<file path="src/rtl/risc_v_pkg.sv">
// risc_v_pkg
// Shared RV32I encoding constants used by the instruction encoder and the
// control decoder: the request class enumeration, the seven major opcodes
// and the funct3 values that are fixed by the class rather than supplied by
// the requester.
package risc_v_pkg;

  typedef enum logic [2:0] {
    CLS_R    = 3'd0,
    CLS_I    = 3'd1,
    CLS_LW   = 3'd2,
    CLS_JALR = 3'd3,
    CLS_B    = 3'd4,
    CLS_JAL  = 3'd5,
    CLS_SW   = 3'd6,
    CLS_ILL  = 3'd7
  } instr_cls_e;

  localparam logic [6:0] OP_R    = 7'b0110011;
  localparam logic [6:0] OP_I    = 7'b0010011;
  localparam logic [6:0] OP_LW   = 7'b0000011;
  localparam logic [6:0] OP_JALR = 7'b1100111;
  localparam logic [6:0] OP_B    = 7'b1100011;
  localparam logic [6:0] OP_JAL  = 7'b1101111;
  localparam logic [6:0] OP_SW   = 7'b0100011;

  localparam logic [2:0] F3_LW   = 3'b010;
  localparam logic [2:0] F3_SW   = 3'b010;
  localparam logic [2:0] F3_JALR = 3'b000;

endpackage

</file>
<file path="src/rtl/instr_format_pack.sv">
// instr_format_pack
// Combinational packer: turns a decoded request (class, register fields,
// funct3/funct7 and a 21-bit immediate) into a 32-bit RV32I word.
// Ports:
//   cls     in   instruction class
//   rd/rs1/rs2 in 5-bit register fields
//   funct3  in   used for R, I and B only
//   funct7  in   used for R only
//   imm     in   21-bit immediate; bits beyond each format are dropped
//   word    out  encoded instruction (0 for the illegal class)
module instr_format_pack
  import risc_v_pkg::*;
(
  input  instr_cls_e  cls,
  input  logic [4:0]  rd,
  input  logic [4:0]  rs1,
  input  logic [4:0]  rs2,
  input  logic [2:0]  funct3,
  input  logic [6:0]  funct7,
  input  logic [20:0] imm,
  output logic [31:0] word
);

  always_comb begin
    word = 32'h0;
    case (cls)
      CLS_R:    word = {funct7, rs2, rs1, funct3, rd, OP_R};
      CLS_I:    word = {imm[11:0], rs1, funct3, rd, OP_I};
      CLS_LW:   word = {imm[11:0], rs1, F3_LW, rd, OP_LW};
      CLS_JALR: word = {imm[11:0], rs1, F3_JALR, rd, OP_JALR};
      CLS_SW:   word = {imm[11:5], rs2, rs1, F3_SW, imm[4:0], OP_SW};
      // Branch/jump offsets are halfword aligned, so imm[0] never appears.
      CLS_B:    word = {imm[12], imm[10:5], rs2, rs1, funct3, imm[4:1], imm[11], OP_B};
      CLS_JAL:  word = {imm[20], imm[10:1], imm[11], imm[19:12], rd, OP_JAL};
      default:  word = 32'h0;
    endcase
  end

endmodule

</file>
<file path="src/rtl/instr_encoder.sv">
// instr_encoder
// Accepts encode requests, packs them into RV32I words and writes them to
// consecutive instruction-memory addresses (wrapping modulo DEPTH). One word
// per three cycles: IDLE (accept) -> PACK (register word) -> WRITE (strobe).
// Optional feature macro: INSTR_ENC_IMM_CHK_EN rejects requests whose
// immediate does not fit the signed (and, for B/JAL, even) range of the format.
// Ports:
//   clk, rst_n          clock, synchronous active-low reset
//   req_valid/req_ready request handshake
//   req_cls, req_rd, req_rs1, req_rs2, req_funct3, req_funct7, req_imm  fields
//   clear               zero pointer/count, abort any in-flight word
//   imem_we/addr/wdata  instruction-memory write port
//   count, full         words written since reset/clear, count==DEPTH
//   err                 one-cycle pulse after a rejected request
module instr_encoder
  import risc_v_pkg::*;
#(
  parameter int DEPTH  = 256,
  parameter int ADDR_W = $clog2(DEPTH)
) (
  input  logic              clk,
  input  logic              rst_n,
  input  logic              req_valid,
  output logic              req_ready,
  input  logic [2:0]        req_cls,
  input  logic [4:0]        req_rd,
  input  logic [4:0]        req_rs1,
  input  logic [4:0]        req_rs2,
  input  logic [2:0]        req_funct3,
  input  logic [6:0]        req_funct7,
  input  logic [20:0]       req_imm,
  input  logic              clear,
  output logic              imem_we,
  output logic [ADDR_W-1:0] imem_addr,
  output logic [31:0]       imem_wdata,
  output logic [ADDR_W:0]   count,
  output logic              full,
  output logic              err
);

  typedef enum logic [1:0] {S_IDLE, S_PACK, S_WRITE} state_e;

  localparam logic [ADDR_W:0] DEPTH_W = (ADDR_W + 1)'(DEPTH);

  state_e            state_q, state_d;
  instr_cls_e        cls_q, cls_d;
  logic [4:0]        rd_q, rd_d, rs1_q, rs1_d, rs2_q, rs2_d;
  logic [2:0]        f3_q, f3_d;
  logic [6:0]        f7_q, f7_d;
  logic [20:0]       imm_q, imm_d;
  logic [ADDR_W-1:0] ptr_q, ptr_d, addr_q, addr_d;
  logic [ADDR_W:0]   count_q, count_d;
  logic [31:0]       wdata_q, wdata_d;
  logic              we_q, we_d, err_q, err_d;
  logic              accept, reject, imm_ok;
  logic [31:0]       packed_word;

  instr_format_pack u_pack (
    .cls    (cls_q),
    .rd     (rd_q),
    .rs1    (rs1_q),
    .rs2    (rs2_q),
    .funct3 (f3_q),
    .funct7 (f7_q),
    .imm    (imm_q),
    .word   (packed_word)
  );

`ifdef INSTR_ENC_IMM_CHK_EN
  // Signed fit test: all bits from the format's sign bit upward must agree.
  always_comb begin
    imm_ok = 1'b1;
    case (instr_cls_e'(req_cls))
      CLS_I, CLS_LW, CLS_JALR, CLS_SW:
        imm_ok = (&req_imm[20:11]) | ~(|req_imm[20:11]);
      CLS_B:
        imm_ok = ((&req_imm[20:12]) | ~(|req_imm[20:12])) & ~req_imm[0];
      CLS_JAL:
        imm_ok = ~req_imm[0];
      default:
        imm_ok = 1'b1;
    endcase
  end
`else
  assign imm_ok = 1'b1;
`endif

  assign full      = (count_q == DEPTH_W);
  assign req_ready = (state_q == S_IDLE) && !full;
  // clear wins over a simultaneous request.
  assign accept    = req_valid && req_ready && !clear;
  assign reject    = accept && ((instr_cls_e'(req_cls) == CLS_ILL) || !imm_ok);

  always_comb begin
    state_d = state_q;
    cls_d   = cls_q;
    rd_d    = rd_q;
    rs1_d   = rs1_q;
    rs2_d   = rs2_q;
    f3_d    = f3_q;
    f7_d    = f7_q;
    imm_d   = imm_q;
    ptr_d   = ptr_q;
    addr_d  = addr_q;
    count_d = count_q;
    wdata_d = wdata_q;
    we_d    = 1'b0;
    err_d   = 1'b0;
    case (state_q)
      S_IDLE: begin
        if (accept) begin
          cls_d = instr_cls_e'(req_cls);
          rd_d  = req_rd;
          rs1_d = req_rs1;
          rs2_d = req_rs2;
          f3_d  = req_funct3;
          f7_d  = req_funct7;
          imm_d = req_imm;
          err_d = reject;
          if (!reject) state_d = S_PACK;
        end
      end
      S_PACK: begin
        wdata_d = packed_word;
        addr_d  = ptr_q;
        we_d    = 1'b1;
        state_d = S_WRITE;
      end
      S_WRITE: begin
        ptr_d   = ptr_q + 1'b1;
        count_d = count_q + 1'b1;
        state_d = S_IDLE;
      end
      default: state_d = S_IDLE;
    endcase
    if (clear) begin
      state_d = S_IDLE;
      ptr_d   = '0;
      count_d = '0;
      we_d    = 1'b0;
    end
  end

  always_ff @(posedge clk) begin
    if (!rst_n) begin
      state_q <= S_IDLE;
      cls_q   <= CLS_R;
      rd_q    <= '0;
      rs1_q   <= '0;
      rs2_q   <= '0;
      f3_q    <= '0;
      f7_q    <= '0;
      imm_q   <= '0;
      ptr_q   <= '0;
      addr_q  <= '0;
      count_q <= '0;
      wdata_q <= '0;
      we_q    <= 1'b0;
      err_q   <= 1'b0;
    end else begin
      state_q <= state_d;
      cls_q   <= cls_d;
      rd_q    <= rd_d;
      rs1_q   <= rs1_d;
      rs2_q   <= rs2_d;
      f3_q    <= f3_d;
      f7_q    <= f7_d;
      imm_q   <= imm_d;
      ptr_q   <= ptr_d;
      addr_q  <= addr_d;
      count_q <= count_d;
      wdata_q <= wdata_d;
      we_q    <= we_d;
      err_q   <= err_d;
    end
  end

  // A clear landing in the WRITE cycle drops the word already on the bus.
  assign imem_we    = we_q && !clear;
  assign imem_addr  = addr_q;
  assign imem_wdata = wdata_q;
  assign count      = count_q;
  assign err        = err_q;

endmodule

</file>
<file path="config.mk">
export PLATFORM = ihp-sg13g2
export DESIGN_NAME = instr_encoder
export DESIGN_NICKNAME = d
export VERILOG_FILES = /design/src/rtl/risc_v_pkg.sv /design/src/rtl/instr_format_pack.sv /design/src/rtl/instr_encoder.sv
export SDC_FILE = /design/constraint.sdc
export NUM_CORES = 1
export LEC_CHECK = 0
export ABC_CLOCK_PERIOD_IN_PS = 1600
export BUFFER_PORTS_ARGS = -buffer_cell sg13g2_buf_2
export CAP_MARGIN = 20
export CORE_MARGIN = 20
export CORE_UTILIZATION = 57
export CTS_BUF_LIST = sg13g2_buf_4
export DETAILED_ROUTE_END_ITERATION = 8
export HOLD_SLACK_MARGIN = 0.12
export PLACE_DENSITY = 0.83
export REMOVE_ABC_BUFFERS = 1
export SYNTH_ARGS = -nofsm -noshare
export SYNTH_HDL_FRONTEND = slang
export SYNTH_SLANG_ARGS = --single-unit
export TNS_END_PERCENT = 50
</file>
<file path="constraint.sdc">
create_clock -name clk -period 1.6 [get_ports clk]
set_clock_uncertainty 0.1 [all_clocks]
set_input_delay 0.08 -clock clk [delete_from_list [all_inputs] [get_ports clk]]
set_output_delay 0.08 -clock clk [all_outputs]
set_load 0.02 [all_outputs]
</file>
<file path="ihp-sg13g2_excerpts/config.mk">
# Some lines of ihp-sg13g2/config.mk
# The design's config.mk overrides what is set with ?=.
export DONT_USE_CELLS += \
sg13g2_lgcp_1 \
sg13g2_sighold \
sg13g2_slgcp_1 \
sg13g2_dfrbp_2
export CORE_MARGIN ?= 17.5
export PLACE_DENSITY ?= 0.65
export MIN_ROUTING_LAYER    ?= Metal2
export MAX_ROUTING_LAYER    ?= Metal5
</file>
<file path="ihp-sg13g2_excerpts/tech.lef">
# Some lines of ihp-sg13g2/lef/sg13g2_tech.lef
LAYER Metal1
  TYPE ROUTING ;
  DIRECTION HORIZONTAL ;
  PITCH 0.42 ;
  WIDTH 0.16 ;
END Metal1
LAYER Metal2
  TYPE ROUTING ;
  DIRECTION VERTICAL ;
  PITCH 0.48 ;
  WIDTH 0.20 ;
END Metal2
LAYER Metal3
  TYPE ROUTING ;
  DIRECTION HORIZONTAL ;
  PITCH 0.42 ;
  WIDTH 0.20 ;
END Metal3
LAYER Metal4
  TYPE ROUTING ;
  DIRECTION VERTICAL ;
  PITCH 0.48 ;
  WIDTH 0.20 ;
END Metal4
LAYER Metal5
  TYPE ROUTING ;
  DIRECTION HORIZONTAL ;
  PITCH 0.42 ;
  WIDTH 0.20 ;
END Metal5
# Some lines of ihp-sg13g2/lef/sg13g2_stdcell.lef
SITE CoreSite
  CLASS CORE ;
  SIZE 0.48 BY 3.78 ;
END CoreSite
</file>
<file path="ihp-sg13g2_excerpts/setRC.tcl">
# Some lines of ihp-sg13g2/setRC.tcl
# Resistance in kohm and capacitance in pF, per um of wire. Final timing uses extracted values instead.
set_layer_rc -layer Metal2 -resistance 2.53519E-03 -capacitance 1.69121E-04
set_layer_rc -layer Metal3 -resistance 1.54329E-03 -capacitance 1.82832E-04
set_layer_rc -layer Metal4 -resistance 6.31424E-04 -capacitance 1.66454E-04
set_layer_rc -layer Metal5 -resistance 6.84051E-04 -capacitance 8.57431E-05
set_wire_rc -signal -resistance 2.07259E-03 -capacitance 1.73072E-04
set_wire_rc -clock -resistance 2.48603E-03 -capacitance 1.44812E-04
</file>
<file path="ihp-sg13g2_excerpts/cells.lib">
/* Parts of the Liberty data used for synthesis and timing (excerpt, values as in the source). It
   holds, for a selection of cell families, the type with the most instances after synthesis (run
   1). Some cells of the worst setup path after layout (run 1) are included. Delay tables are given
   for some arcs of that path, cut to the rows and columns near its slews and loads. Further tables
   are examples, with their first few index points only. Other cells, attributes and tables are
   omitted. */
/* ihp-sg13g2/lib/sg13g2_stdcell_typ_1p20V_25C.lib */
library (sg13g2_stdcell_typ_1p20V_25C) {
  delay_model : table_lookup;
  capacitive_load_unit (1,pf);
  leakage_power_unit : "1pW";
  time_unit : "1ns";
  voltage_unit : "1V";
  input_threshold_pct_fall : 50;
  input_threshold_pct_rise : 50;
  nom_temperature : 25;
  nom_voltage : 1.2;
  output_threshold_pct_fall : 50;
  output_threshold_pct_rise : 50;
  slew_lower_threshold_pct_fall : 20;
  slew_lower_threshold_pct_rise : 20;
  slew_upper_threshold_pct_fall : 80;
  slew_upper_threshold_pct_rise : 80;
  operating_conditions (sg13g2_stdcell_typ_1p20V_25C) {
    process : 1;
    temperature : 25;
    voltage : 1.2;
  }
  lu_table_template (TIMING_DELAY_7x7ds1) {
    variable_1 : input_net_transition;
    variable_2 : total_output_net_capacitance;
  }
  power_lut_template (passive_POWER_7x1ds1) {
    variable_1 : input_transition_time;
  }
  cell (sg13g2_a21o_1) {
    area : 12.7008;
    cell_leakage_power : 158.296;
    pin (X) {
      direction : "output";
      function : "((A1*A2)+B1)";
    }
    pin (A1) {
      direction : "input";
      capacitance : 0.00271758;
    }
    pin (A2) {
      direction : "input";
      capacitance : 0.00280734;
    }
    pin (B1) {
      direction : "input";
      capacitance : 0.00263163;
    }
  }
  cell (sg13g2_and4_1) {
    area : 14.5152;
    pin (X) {
      direction : "output";
      function : "(A*B*C*D)";
      timing () {
        related_pin : "A";
        timing_sense : positive_unate;
        timing_type : combinational;
        cell_rise (TIMING_DELAY_7x7ds1) {
          index_1 ("0.0966, 0.174");
          index_2 ("0.001, 0.0234, 0.039");
          values ( \
            "0.14386, 0.227413, 0.2729", \
            "0.168425, 0.252895, 0.298685" \
          );
        }
      }
    }
    pin (A) {
      direction : "input";
      capacitance : 0.00236977;
    }
    pin (B) {
      direction : "input";
      capacitance : 0.00249579;
    }
    pin (C) {
      direction : "input";
      capacitance : 0.00249119;
    }
    pin (D) {
      direction : "input";
      capacitance : 0.00249915;
    }
  }
  cell (sg13g2_buf_1) {
    area : 7.2576;
    cell_leakage_power : 110.317;
    pin (X) {
      direction : "output";
      function : "A";
    }
    pin (A) {
      direction : "input";
      capacitance : 0.00226339;
    }
  }
  cell (sg13g2_buf_2) {
    area : 9.072;
    pin (X) {
      direction : "output";
      function : "A";
      timing () {
        related_pin : "A";
        timing_sense : positive_unate;
        timing_type : combinational;
        cell_fall (TIMING_DELAY_7x7ds1) {
          index_1 ("0.0186, 0.0966");
          index_2 ("0.001, 0.0468");
          values ( \
            "0.0610477, 0.122568", \
            "0.0973287, 0.160149" \
          );
        }
      }
    }
    pin (A) {
      direction : "input";
      capacitance : 0.00261926;
    }
  }
  cell (sg13g2_dfrbpq_1) {
    area : 48.9888;
    cell_leakage_power : 510.516;
    pin (Q) {
      direction : "output";
      function : "IQ";
    }
    pin (CLK) {
      direction : "input";
      capacitance : 0.00276968;
      internal_power () {
        rise_power (passive_POWER_7x1ds1) {
          index_1 ("0.0186, 0.0966");
          values ( \
            "0.0110468, 0.0106605" \
          );
        }
      }
    }
    pin (D) {
      direction : "input";
      capacitance : 0.00141962;
    }
    pin (RESET_B) {
      direction : "input";
      capacitance : 0.00508666;
    }
    ff (IQ,IQN) {
      clear : "RESET_B'";
      clocked_on : "CLK";
      next_state : "D";
    }
  }
  cell (sg13g2_dfrbpq_2) {
    area : 50.8032;
    pin (Q) {
      direction : "output";
      function : "IQ";
      timing () {
        related_pin : "CLK";
        timing_sense : non_unate;
        timing_type : rising_edge;
        cell_fall (TIMING_DELAY_7x7ds1) {
          index_1 ("0.0186, 0.0966");
          index_2 ("0.001, 0.0468");
          values ( \
            "0.166796, 0.229169", \
            "0.204373, 0.266674" \
          );
        }
      }
    }
    pin (CLK) {
      direction : "input";
      capacitance : 0.00277906;
    }
    pin (D) {
      direction : "input";
      capacitance : 0.00142328;
    }
    pin (RESET_B) {
      direction : "input";
      capacitance : 0.00513072;
    }
    ff (IQ,IQN) {
      clear : "RESET_B'";
      clocked_on : "CLK";
      next_state : "D";
    }
  }
  cell (sg13g2_nand2_1) {
    area : 7.2576;
    cell_leakage_power : 81.2456;
    pin (Y) {
      direction : "output";
      function : "!(A*B)";
    }
    pin (A) {
      direction : "input";
      capacitance : 0.00288593;
    }
    pin (B) {
      direction : "input";
      capacitance : 0.00297812;
    }
  }
  cell (sg13g2_nor2b_1) {
    area : 9.072;
    pin (Y) {
      direction : "output";
      function : "!(A+!B_N)";
      timing () {
        related_pin : "A";
        timing_sense : negative_unate;
        timing_type : combinational;
        cell_fall (TIMING_DELAY_7x7ds1) {
          index_1 ("0.0186, 0.0966");
          index_2 ("0.001, 0.0234");
          values ( \
            "0.0218649, 0.0737125", \
            "0.0430792, 0.119788" \
          );
        }
      }
    }
    pin (A) {
      direction : "input";
      capacitance : 0.00292348;
    }
    pin (B_N) {
      direction : "input";
      capacitance : 0.00226593;
    }
  }
  cell (sg13g2_nor3_1) {
    area : 9.072;
    cell_leakage_power : 95.0841;
    pin (Y) {
      direction : "output";
      function : "!(A+B+C)";
    }
    pin (A) {
      direction : "input";
      capacitance : 0.00301098;
    }
    pin (B) {
      direction : "input";
      capacitance : 0.00302226;
    }
    pin (C) {
      direction : "input";
      capacitance : 0.00289876;
    }
  }
}
</file>
Use of the excerpt's cells after synthesis (run 1)
- cells by type (cell type ; count ; total area (um^2)):
    dfrbpq_1 ; 109 ; 5339.8
    nand2_1 ; 84 ; 609.6
    a21o_1 ; 56 ; 711.2
    nor3_1 ; 55 ; 499.0
    buf_1 ; 35 ; 254.0
    nor2b_1 ; 12 ; 108.9
    buf_2 ; 9 ; 81.6
    and4_1 ; 1 ; 14.5
    other types (22) ; 194 ; 2046.2
    total ; 555 ; 9664.9

Slew, load and delay along the final worst setup path (run 1)
Loads are pin plus wire capacitance. Wire resistance can move a delay away from a plain table lookup.
- path type: register -> output
- clock arrival at the launching flip-flop: 0.2859 ns
- arc by arc (cell type ; timing arc ; edge in and out ; input wire delay (ns) ; slew at the input (ns) ; load capacitance (pF) ; cell delay (ns) ; output arrival (ns)):
    dfrbpq_2 ; CLK to Q ; rise to fall ; 0.0000 ; 0.0516 ; 0.0324 ; 0.2253 ; 0.5112
    nor4_2 ; B to Y ; fall to rise ; 0.0002 ; 0.0620 ; 0.0073 ; 0.1582 ; 0.6695
    and4_1 ; A to X ; rise to rise ; 0.0001 ; 0.1251 ; 0.0116 ; 0.1924 ; 0.8620
    buf_4 ; A to X ; rise to rise ; 0.0002 ; 0.0708 ; 0.0508 ; 0.1389 ; 1.0011
    buf_2 ; A to X ; rise to rise ; 0.0012 ; 0.0663 ; 0.0286 ; 0.1215 ; 1.1237
    nor2b_1 ; A to Y ; rise to fall ; 0.0002 ; 0.0685 ; 0.0125 ; 0.0701 ; 1.1941
    buf_2 ; A to X ; fall to fall ; 0.0002 ; 0.0538 ; 0.0227 ; 0.1066 ; 1.3009
- data arrival time: 1.3012 ns
- data required time: 1.4200 ns
- slack: 0.1188 ns

==> results.txt, run 1 <==
Status -> finished with violations
Failing checks -> max-fanout violations
# rows -> 33
Post-layout nets -> 910
Reported max-cap violation count -> 0
Top area cells in the synthesized netlist -> sg13g2_dfrbpq_1, sg13g2_a21o_1, sg13g2_nand2_1, sg13g2_nor3_1, sg13g2_nor2_1
Endpoint type of the worst setup path -> primary output
Drt via density -> 5.58
Share of the yosys chip area belonging to registers -> 55.2%
DRT Pass-1 Iters -> 4
Instance count after placement with tap cells included -> 781
Largest fanout on the critical path -> 8
Combinational Power Share -> 8.3%
Dominant register cell in the synthesized netlist -> sg13g2_dfrbpq_1
Max Freq -> 0.675 GHz
RSZ-0062 raised after global routing -> no
CTS Buf Count -> 17
Post-detailed-routing wire length -> 20400 um
Synthesis-stage register bit count -> 109
Pin count of the biggest net entering global routing -> 17
Relative contribution of sequential cells to total power -> 73.4%
Library cell with the highest instance count after synthesis -> sg13g2_dfrbpq_1
Setup TNS -> 0 ps
Net Sw Power -> 0.810 mW
Overall routing resource usage -> 9.66%
Final instance count without filler cells -> 858
CP arrival -> 1300 ps
Required time of the critical path -> 1420 ps
Tapcells -> 0
Critical Setup Path Class -> flip-flop to primary output
Chip width -> 170 um
Total global routing overflow -> 0
H-tree depth -> 4
Synth top cells by count -> sg13g2_dfrbpq_1, sg13g2_nand2_1, sg13g2_a21o_1
Overall die height -> 170 um
Routed wire length per instance -> 23.7 um
Worst IR Drop VDD -> 12.8 mV
Sort of element at the start of the critical path -> flip-flop
DPL Wire Length -> 15400 um
Clock root cell -> sg13g2_buf_4
Clk pin slew, worst setup/hold paths -> 50 ps
Power Internal -> 4.38 mW
Final Max Tran Viols -> 0
Clk pwr share -> 18.2%
Synth Instances -> 555
HP Class -> primary input to flip-flop
Share of post-route cells with drive strength above 1 -> 16.0%
Leakage power -> 309 nW
Diode insertion count for antenna repair -> 0
Switching share of power -> 15.6%
Boundary Pins -> 106
DRC violation count after routing -> 0
Final count of hold timing violations -> 0
Cell Pwr Density -> 414 nW/um2
Area share of the largest cell type after synthesis -> 55.2%
Initial core utilization -> 59.8%
Count of port buffers added during placement -> 105
Worst-skew pair later-pin latency -> 290 ps
Max-slew headroom at the worst pin -> 84.1%
Least-Margin Pin Slew -> 400 ps
Overall power consumption -> 5.19 mW
Final setup violation count -> 0
Synthesis warning total -> 1
Count of distinct cell types in the synthesized netlist -> 30
Worst hold slack -> 178 ps
Count of nets left with antenna violations after detail routing -> 0
Area delta synth->final -> 29.9%
CTS tree -> built
Antenna violations before repair -> 0
Mean area per synthesized cell -> 17.4 um2
Vias in the first global route -> 4790
Max Root-Sink Buffers -> 2
Wire length of the first global-routing pass -> 32000 um
Die area -> 29000 um2
Via total after detailed routing -> 4787
Placeable core region -> 16200 um2
Global placement routability congestion -> 0.525
Mapped Area -> 9670 um2
Post-layout min period -> 1480 ps
Initial DRC Count -> 306
# clock sinks -> 109
Synth area leader -> sg13g2_dfrbpq_1
Period utilization -> 92.6%
Pins over their fanout limit -> 1
[stage by stage]
| step | cell area (um2) | setup WS [ps] | util [%] |
|---|---|---|---|
| final | 12600 | 119 | 77.6 |
| after detailed placement | 11400 | 138 | 70.2 |
| after floorplan | 9880 | -331 | - |
| after CTS | 12500 | 57.5 | 77.6 |
| after global placement | 11400 | 238 | 70.2 |
| after global routing | 12600 | 5.80 | 77.6 |
[path summary, 6_finish.rpt]
kind                                   start            to  slack, ps  cells after the start
worst max-delay path                count[3]     req_ready        120                      6
worst min register to register  imem_addr[3]  imem_addr[3]        200                      2
worst max register to register      count[3]      rs1_q[4]        140                      7
worst min-delay path               req_valid     imm_q[16]        180                      5
[flip-flops by register name (all words and copies together), names as in the netlist, 5 cells and up]
| name | flops |
|---|---|
| count | 9 |
| f7_q | 7 |
| imem_addr | 8 |
| imem_wdata | 31 |
| imm_q | 21 |
| ptr_q | 8 |
| rd_q | 5 |
| rs1_q | 5 |
| rs2_q | 5 |
[power by group through the flow]
stage          Clock (mW)  Combinational, mW  Sequential, mW
6_report            0.946              0.433            3.81
4_1_cts             0.977              0.423            3.81
5_1_grt              1.06              0.474            3.81
2_1_floorplan           0              0.157            3.87
3_5_place_dp            0              0.337            3.87
3_3_place_gp            0              0.327            3.86
[layout by cell type (no fill, tap or decap)]
cell type and n:
sg13g2_nand2_1 84, sg13g2_dlygate4sd3_1 57, sg13g2_nor3_2 1, sg13g2_dfrbpq_2 1, sg13g2_buf_8 1, sg13g2_nor2b_1 12, sg13g2_nor4_1 6, sg13g2_a21oi_1 34
sg13g2_tiehi 109, sg13g2_xnor2_1 9, sg13g2_and2_1 4, sg13g2_buf_1 54, sg13g2_nor4_2 1, sg13g2_a21o_2 1, sg13g2_nor3_1 55, sg13g2_xor2_1 6
sg13g2_mux2_1 4, sg13g2_nand4_1 4, sg13g2_dfrbpq_1 108, sg13g2_inv_1 11, sg13g2_buf_4 20, sg13g2_a22oi_1 12, sg13g2_nand2b_1 7, sg13g2_nand3_1 12
sg13g2_and4_1 1, sg13g2_buf_2 112, sg13g2_a21o_1 56, sg13g2_nand3b_1 2, sg13g2_nor2_1 44, sg13g2_a221oi_1 8, sg13g2_o21ai_1 21, sg13g2_or3_1 1
[per-layer routing]
metal   share of wire (%)  track usage (%)  routed length (um)
Metal5                  0                0                   0
Metal4                4.1            0.318                 841
Metal3                 40             13.4                8120
Metal2                 56             26.6               11400
[cell families after synthesis]
group	Yosys count	synth area share (%)
muxes	4	0.751
other	1	0.0751
AOI/OAI and AO/OA	132	15.2
xor gates and xnor gates	15	2.25
buffers and inverters	60	6.33
DFF	109	55.2
and+or+nand+nor	234	20.1
[area by class of cell]
cell class | instances | area, um2
Fill cell | 660 | 3610
Tie cell | 109 | 791
Multi-Input combinational cell | 385 | 3710
Clock buffer | 17 | 247
Inverter | 8 | 43.5
Sequential cell | 109 | 5340
Clock inverter | 3 | 16.3
Timing Repair Buffer | 227 | 2410
[worst max-delay path, cell delays in order (launching register included)]
cell and delay [ps]:
sg13g2_dfrbpq_2 230, sg13g2_nor4_2 160, sg13g2_and4_1 190, sg13g2_buf_4 140, sg13g2_buf_2 120, sg13g2_nor2b_1 70
sg13g2_buf_2 110
[what timing repair did]
item	CTS	global route
setup endpoints to repair	1	2
endpoints found under the hold margin	66	0
hold buffers	57	0
pin swaps	1	0
setup buffers	1	0
resized for setup	1	2
Note: power is estimated with default switching activity, not from simulation.
==> inputs of run 2 (changes only) <==
--- a/config.mk
+++ b/config.mk
@@ -15,6 +15,7 @@
 export HOLD_SLACK_MARGIN = 0.12
 export PLACE_DENSITY = 0.83
 export REMOVE_ABC_BUFFERS = 1
+export SETUP_SLACK_MARGIN = 0.2
 export SYNTH_ARGS = -nofsm -noshare
 export SYNTH_HDL_FRONTEND = slang
 export SYNTH_SLANG_ARGS = --single-unit
==> results.txt, run 2 (synthesized netlist as in run 1, its figures left out) <==
Status -> finished with violations (unchanged)
Failing checks -> max-fanout violations (unchanged)
Global placement routability congestion -> 0.525 (unchanged)
Tapcells -> 0 (unchanged)
Fill count -> 638 (was 660)
Critical Path, Cell by Cell -> nor4_2 -> and4_1 -> buf_8 -> buf_8 -> buf_1 -> buf_1 -> nor3_1 -> a21o_1 (was nor4_2 -> and4_1 -> buf_4 -> buf_2 -> nor2b_1 -> buf_2)
Max Root-Sink Buffers -> 2 (unchanged)
Sum of Metal4 wire segment lengths after detailed routing -> 979 um (was 841 um)
Total global routing overflow -> 0 (unchanged)
Cell Pwr Density -> 408 nW/um2 (was 414 nW/um2)
Buffers and inverters on the worst path -> 4 (was 3)
Endpoint type of the worst setup path -> flip-flop (was primary output)
Area delta synth->final -> 32.1% (was 29.9%)
Initial DRC Count -> 332 (was 306)
Period utilization -> 88.9% (was 92.6%)
Worst-skew pair later-pin latency -> 290 ps (about the same)
Overall power consumption -> 5.21 mW (was 5.19 mW)
Drt via density -> 5.62 (was 5.58)
CP arrival -> 1500 ps (was 1300 ps)
H-tree depth -> 4 (unchanged)
Sort of element at the start of the critical path -> flip-flop (unchanged)
Via total after detailed routing -> 4893 (was 4787)
Antenna violations before repair -> 0 (unchanged)
Clk pin slew, worst setup/hold paths -> 50 ps (about the same)
Required time of the critical path -> 1680 ps (was 1420 ps)
Commonest non-fill, non-tap cells in the layout -> sg13g2_buf_2, sg13g2_tiehi, sg13g2_dfrbpq_1, sg13g2_nand2_1, sg13g2_buf_1 (was sg13g2_buf_2, sg13g2_tiehi, sg13g2_dfrbpq_1, sg13g2_nand2_1, sg13g2_dlygate4sd3_1)
Post-layout nets -> 922 (was 910)
Register area -> 5350 um2 (was 5340 um2)
Die area -> 29000 um2 (unchanged)
# clock sinks -> 109 (unchanged)
# rows -> 33 (unchanged)
Worst hold slack -> 198 ps (was 178 ps)
Count of nets left with antenna violations after detail routing -> 0 (unchanged)
Critical Setup Path Class -> flip-flop to flip-flop (was flip-flop to primary output)
DPL Wire Length -> 15400 um (unchanged)
Pin count of the biggest net entering global routing -> 17 (unchanged)
Most common cell after layout, fill and taps aside -> sg13g2_buf_2 (unchanged)
Leakage power -> 303 nW (was 309 nW)
Worst path max stage delay -> 220 ps (was 230 ps)
Placeable core region -> 16200 um2 (unchanged)
Wire length the detailed router placed on Metal2 -> 11500 um (was 11400 um)
Overall routing resource usage -> 9.73% (was 9.66%)
HP Class -> primary input to flip-flop (unchanged)
Max Freq -> 0.703 GHz (was 0.675 GHz)
Instance count after placement with tap cells included -> 781 (unchanged)
Pins over their fanout limit -> 1 (unchanged)
Routed wire length per instance -> 23.8 um (was 23.7 um)
Vias in the first global route -> 4823 (was 4790)
CTS tree -> built (unchanged)
DRC violation count after routing -> 0 (unchanged)
Final Max Tran Viols -> 0 (unchanged)
Chip width -> 170 um (unchanged)
Least-Margin Pin Slew -> 401 ps (was 400 ps)
Post-layout min period -> 1420 ps (was 1480 ps)
Post-detailed-routing wire length -> 20700 um (was 20400 um)
Critical path's top delay family -> simple AND/OR/NAND/NOR gates (unchanged)
Clock root cell -> sg13g2_buf_4 (unchanged)
Total area of multi-input combinational cells -> 3710 um2 (about the same)
Reported max-cap violation count -> 0 (unchanged)
Largest fanout on the critical path -> 8 (unchanged)
Initial core utilization -> 59.8% (unchanged)
Diode insertion count for antenna repair -> 0 (unchanged)
Worst IR Drop VDD -> 13.0 mV (was 12.8 mV)
Final instance count without filler cells -> 870 (was 858)
CTS Buf Count -> 17 (unchanged)
Boundary Pins -> 106 (unchanged)
Overall die height -> 170 um (unchanged)
Flip-flop count of the largest register after layout -> 31 (unchanged)
Share of post-route cells with drive strength above 1 -> 16.9% (was 16.0%)
RSZ-0062 raised after global routing -> yes (was no)
Max-slew headroom at the worst pin -> 84.0% (was 84.1%)
Final setup violation count -> 0 (unchanged)
DRT Pass-1 Iters -> 4 (unchanged)
Count of port buffers added during placement -> 105 (unchanged)
Metal3 Routed Length -> 8150 um (was 8120 um)
Final count of hold timing violations -> 0 (unchanged)
Wire length of the first global-routing pass -> 32200 um (was 32000 um)
Library cell contributing the largest single delay on the critical path -> sg13g2_and4_1 (was sg13g2_dfrbpq_2)
==> run 2: changes by cell type in the layout (fill, tap and decap cells not counted) <==
cell / before / now
sg13g2_nor2b_2: 0 / 1
sg13g2_nor2b_1: 12 / 11
sg13g2_buf_4: 20 / 19
sg13g2_dfrbpq_1: 108 / 106
sg13g2_buf_1: 54 / 59
sg13g2_dfrbpq_2: 1 / 3
sg13g2_buf_8: 1 / 9
==> run 2: area by class of cell <==
cell class,instances,area share (%)
Sequential cell,109,41.9
Tie cell,109,6.19
Clock inverter,3,0.128
Multi-Input combinational cell,385,29.1
Inverter,8,0.341
Timing Repair Buffer,239,20.5
Clock buffer,17,1.93
==> run 2: metrics by stage <==
stage,instance area [um2],util (%),setup TNS [ps],setup WS [ps]
after global routing,12800,79.0,0,111
after global placement,11400,70.2,0,238
final,12800,79.0,0,177
after detailed placement,11400,70.2,0,138
after CTS,12600,78.1,0,170
after floorplan,9880,-,-16200,-331
==> run 2: timing repair <==
| action | CTS | global route |
|---|---|---|
| hold buffers | 57 | 0 |
| endpoints found under the setup margin | 22 | 43 |
| setup buffers | 5 | 7 |
| resized for setup | 10 | 13 |
| gates cloned | 0 | 0 |
| endpoints found under the hold margin | 66 | 0 |
| pin swaps | 2 | 2 |
==> run 2: worst paths after layout <==
path	startpoint	slack, ps	cells past startpoint	end
min reg2reg	imem_addr[3]	200	2	imem_addr[3]
min	req_valid	200	5	imm_q[16]
max	count[3]	180	8	rs1_q[4]
max reg2reg	count[3]	180	8	rs1_q[4]
==> run 2: worst register-to-register path, delay by kind of cell (launching register included) <==
kind / cells / stage delay [ps]
compound gates: 1 / 120
buf+inv: 4 / 410
flops: 1 / 200
simple gates: 3 / 480
==> run 2: metal layers <==
metal	up-vias	GRT usage [%]	share of wire, %
Metal5	-	0	0.11
Metal3	166	13.5	39
Metal4	3	0.318	4.7
Metal2	2209	26.8	56
Metal1	2515	-	-
==> run 2: power breakdown <==
| group | switching [mW] | internal, mW |
|---|---|---|
| combinational | 0.229 | 0.220 |
| clock | 0.558 | 0.395 |
| sequential | 0.0354 | 3.78 |
==> inputs of run 3 (changes only) <==
--- a/config.mk
+++ b/config.mk
@@ -5,6 +5,7 @@
 export SDC_FILE = /design/constraint.sdc
 export NUM_CORES = 1
 export LEC_CHECK = 0
+export ABC_AREA = 1
 export ABC_CLOCK_PERIOD_IN_PS = 1600
 export BUFFER_PORTS_ARGS = -buffer_cell sg13g2_buf_2
 export CAP_MARGIN = 20
==> results.txt, run 3 <==
Status -> finished with violations (unchanged)
Failing checks -> max-fanout violations (unchanged)
Area share of the largest cell type after synthesis -> 54.5% (was 55.2%)
Setup TNS -> 0 ps (unchanged)
Placed instance area -> 11600 um2 (was 11400 um2)
Share of the yosys chip area belonging to registers -> 54.5% (was 55.2%)
CTS tree -> built (unchanged)
Max-slew headroom at the worst pin -> 84.3% (was 84.0%)
Hold path startpoint -> ptr_q[4] (was req_valid)
R2r setup slk -> 260 ps (was 180 ps)
Switching share of power -> 16.8% (was 15.8%)
Core utilization of the finished layout -> 78.4% (was 79.0%)
Period utilization -> 83.9% (was 88.9%)
Required time of the critical path -> 1680 ps (about the same)
Simple-gate portion of the synthesized area -> 27.5% (was 20.1%)
Diode insertion count for antenna repair -> 0 (unchanged)
Final setup violation count -> 0 (unchanged)
Library cell with the highest instance count after synthesis -> sg13g2_nor2_1 (was sg13g2_dfrbpq_1)
Worst r2r path cells -> 12 (was 8)
Final std cell area, no fill -> 12800 um2 (about the same)
Pin count of the biggest net entering global routing -> 17 (unchanged)
Synth area leader -> sg13g2_dfrbpq_1 (unchanged)
Combinational family with the most area after synthesis -> simple AND/OR/NAND/NOR gates (unchanged)
Post-detailed-routing wire length -> 20700 um (about the same)
Clk pwr share -> 18.0% (was 18.3%)
Tapcells -> 0 (unchanged)
Relative contribution of sequential cells to total power -> 72.3% (was 73.1%)
XOR/XNOR share of the synthesized area -> 0% (was 2.25%)
Count of nets left with antenna violations after detail routing -> 0 (unchanged)
Mean area per synthesized cell -> 14.9 um2 (was 17.4 um2)
Antenna violations before repair -> 0 (unchanged)
Placeable core region -> 16300 um2 (was 16200 um2)
Hold Path Cell Cnt -> 2 (was 5)
Reg-to-reg critical path startpoint -> count[5] (was count[3])
Total global routing overflow -> 0 (unchanged)
DRT Pass-1 Iters -> 5 (was 4)
Overall power consumption -> 5.34 mW (was 5.21 mW)
Top area cells in the synthesized netlist -> sg13g2_dfrbpq_1, sg13g2_nor2_1, sg13g2_nand2_1, sg13g2_nand4_1, sg13g2_a21oi_1 (was sg13g2_dfrbpq_1, sg13g2_a21o_1, sg13g2_nand2_1, sg13g2_nor3_1, sg13g2_nor2_1)
HP Class -> flip-flop to flip-flop (was primary input to flip-flop)
Cell Pwr Density -> 418 nW/um2 (was 408 nW/um2)
Share of post-route cells with drive strength above 1 -> 17.0% (was 16.9%)
Critical Path, Cell by Cell -> nor3_1 -> nand4_1 -> buf_2 -> buf_1 -> inv_2 -> nor2b_2 -> nand2_2 -> inv_4 -> buf_8 -> buf_2 -> nor2_1 -> nor2_1 (was nor4_2 -> and4_1 -> buf_8 -> buf_8 -> buf_1 -> buf_1 -> nor3_1 -> a21o_1)
# rows -> 33 (unchanged)
Final instance count without filler cells -> 958 (was 870)
Clk pin slew, worst setup/hold paths -> 50 ps (about the same)
Max Freq -> 0.745 GHz (was 0.703 GHz)
H-tree depth -> 4 (unchanged)
Global placement routability congestion -> 0.526 (was 0.525)
Final count of hold timing violations -> 0 (unchanged)
Post-layout nets -> 1010 (was 922)
Dominant register cell in the synthesized netlist -> sg13g2_dfrbpq_1 (unchanged)
Routed wire length per instance -> 21.6 um (was 23.8 um)
Chip width -> 171 um (was 170 um)
Critical Setup Path Class -> flip-flop to flip-flop (unchanged)
Endpoint type of the worst setup path -> flip-flop (unchanged)
Largest fanout on the critical path -> 8 (unchanged)
Combinational Power Share -> 9.7% (was 8.6%)
Vias in the first global route -> 5227 (was 4823)
CTS Buf Count -> 17 (unchanged)
Capture point of the worst reg-to-reg path -> imm_q[9] (was rs1_q[4])
Commonest non-fill, non-tap cells in the layout -> sg13g2_nor2_1, sg13g2_buf_2, sg13g2_tiehi, sg13g2_dfrbpq_1, sg13g2_inv_1 (was sg13g2_buf_2, sg13g2_tiehi, sg13g2_dfrbpq_1, sg13g2_nand2_1, sg13g2_buf_1)
Final Max Tran Viols -> 0 (unchanged)
Least-Margin Pin Slew -> 394 ps (was 401 ps)
Leakage power -> 293 nW (was 303 nW)
Via total after detailed routing -> 5122 (was 4893)
Synth top cells by count -> sg13g2_nor2_1, sg13g2_dfrbpq_1, sg13g2_inv_1, sg13g2_nand2_1, sg13g2_a21oi_1 (was sg13g2_dfrbpq_1, sg13g2_nand2_1, sg13g2_a21o_1)
Share of the synthesized area in compound gates (AO/OA/AOI/OAI) -> 9.22% (was 15.2%)
Initial DRC Count -> 356 (was 332)
Worst-case hold path end point -> imem_addr[4] (was imm_q[16])
Library cell contributing the largest single delay on the critical path -> sg13g2_dfrbpq_1 (was sg13g2_and4_1)
Instance count after placement with tap cells included -> 883 (was 781)
Overall die height -> 171 um (was 170 um)
Mapped Area -> 9790 um2 (was 9670 um2)
Area delta synth->final -> 30.3% (was 32.1%)
DPL Wire Length -> 15500 um (was 15400 um)
Most common cell after layout, fill and taps aside -> sg13g2_nor2_1 (was sg13g2_buf_2)
Max Root-Sink Buffers -> 2 (unchanged)
Sort of element at the start of the critical path -> flip-flop (unchanged)
Overall routing resource usage -> 9.77% (was 9.73%)
Boundary Pins -> 106 (unchanged)
Clock root cell -> sg13g2_buf_4 (unchanged)
Synthesis-stage register bit count -> 109 (unchanged)
Reported max-cap violation count -> 0 (unchanged)
Worst path max stage delay -> 220 ps (about the same)
Count of port buffers added during placement -> 105 (unchanged)
Fraction of synthesized area in multiplexers -> 0% (was 0.751%)
Flip-flop count of the largest register after layout -> 31 (unchanged)
Pins over their fanout limit -> 1 (unchanged)
Power Internal -> 4.44 mW (was 4.39 mW)
Initial core utilization -> 60.1% (was 59.8%)
Wire length of the first global-routing pass -> 32900 um (was 32200 um)
CP arrival -> 1420 ps (was 1500 ps)
Synthesis warning total -> 1 (unchanged)
Worst IR Drop VDD -> 5.67 mV (was 13.0 mV)
Count of distinct cell types in the synthesized netlist -> 24 (was 30)
Die area -> 29300 um2 (was 29000 um2)
Worst-skew pair later-pin latency -> 290 ps (about the same)
Post-layout min period -> 1340 ps (was 1420 ps)
Net Sw Power -> 0.896 mW (was 0.822 mW)
DRC violation count after routing -> 0 (unchanged)
Synth Instances -> 659 (was 555)
# clock sinks -> 109 (unchanged)
RSZ-0062 raised after global routing -> yes (unchanged)
Drt via density -> 5.35 (was 5.62)
-- run 3: changes by cell type after synthesis, moves of 9 or more --
cell and delta:
sg13g2_nor2_1 +91, sg13g2_a21o_1 -56, sg13g2_xnor2_1 -9, sg13g2_o21ai_1 +9
sg13g2_a21oi_1 +26, sg13g2_inv_1 +70, sg13g2_nor3_1 -32, sg13g2_nand4_1 +47
-- run 3: critical path: cells and delay by family, from the launching register on --
family / cells / cell delay [ps]
buffers and inverters: 6 / 470
and+or+nand+nor: 6 / 440
DFF: 1 / 220
-- run 3: logic make-up (layout without fill, tap and decap cells) --
group | Yosys count | after routing
AO/OA/AOI/OAI | 98 | 98
buffers and inverters | 127 | 318
flip-flops | 109 | 109
other | 1 | 109
AND/OR/NAND/NOR | 324 | 324
-- run 3: power by group through the flow --
stage / Sequential (mW) / Clock, mW / Combinational [mW]
floorplan: 3.93 / 0 / 0.221
global placement: 3.91 / 0 / 0.413
detailed placement: 3.91 / 0 / 0.423
CTS: 3.86 / 0.986 / 0.503
global route: 3.86 / 1.09 / 0.576
finish: 3.86 / 0.958 / 0.519
-- run 3: routing by layer --
metal | vias up | track usage, % | wire (um)
Metal2 | 2249 | 26.0 | 11200
Metal4 | 7 | 0.597 | 1110
Metal3 | 167 | 14.0 | 8340
Metal1 | 2699 | - | -
Metal5 | - | 0 | 54
-- run 3: cell type report --
cell class                      count  area, um2
Sequential cell                   109       5340
Multi-Input combinational cell    422       3610
Fill cell                         703       3520
Timing Repair Buffer              217       2310
Tie cell                          109        791
Inverter                           81        455
Clock buffer                       17        247
Clock inverter                      3       16.3
-- run 3: how the worst max path moves through the flow --
stage	startpoint	endpoint	slack, ps	cells after the start
detailed placement	count[5]	f7_q[5]	170	8
global placement	count[5]	imm_q[17]	210	8
floorplan	state_q[0]	imem_wdata[14]	-1070	6
finish	count[5]	imm_q[9]	260	12
global route	rst_n	count[5]	150	7
CTS	state_q[0]	imem_wdata[14]	190	7
-- run 3: stage by stage --
step	setup WS [ps]	hold WS [ps]
floorplan	-1070	67.1
global placement	212	179
detailed placement	166	187
CTS	189	203
global route	148	223
finish	257	198
-- run 3: what timing repair did --
item / in CTS / in global routing
setup buffers: 2 / 1
endpoints found under the setup margin: 17 / 70
hold endpoints to repair: 61 / 0
cloned: 0 / 0
hold buffers: 52 / 0
gates resized for setup: 3 / 21
pin swaps: 1 / 1
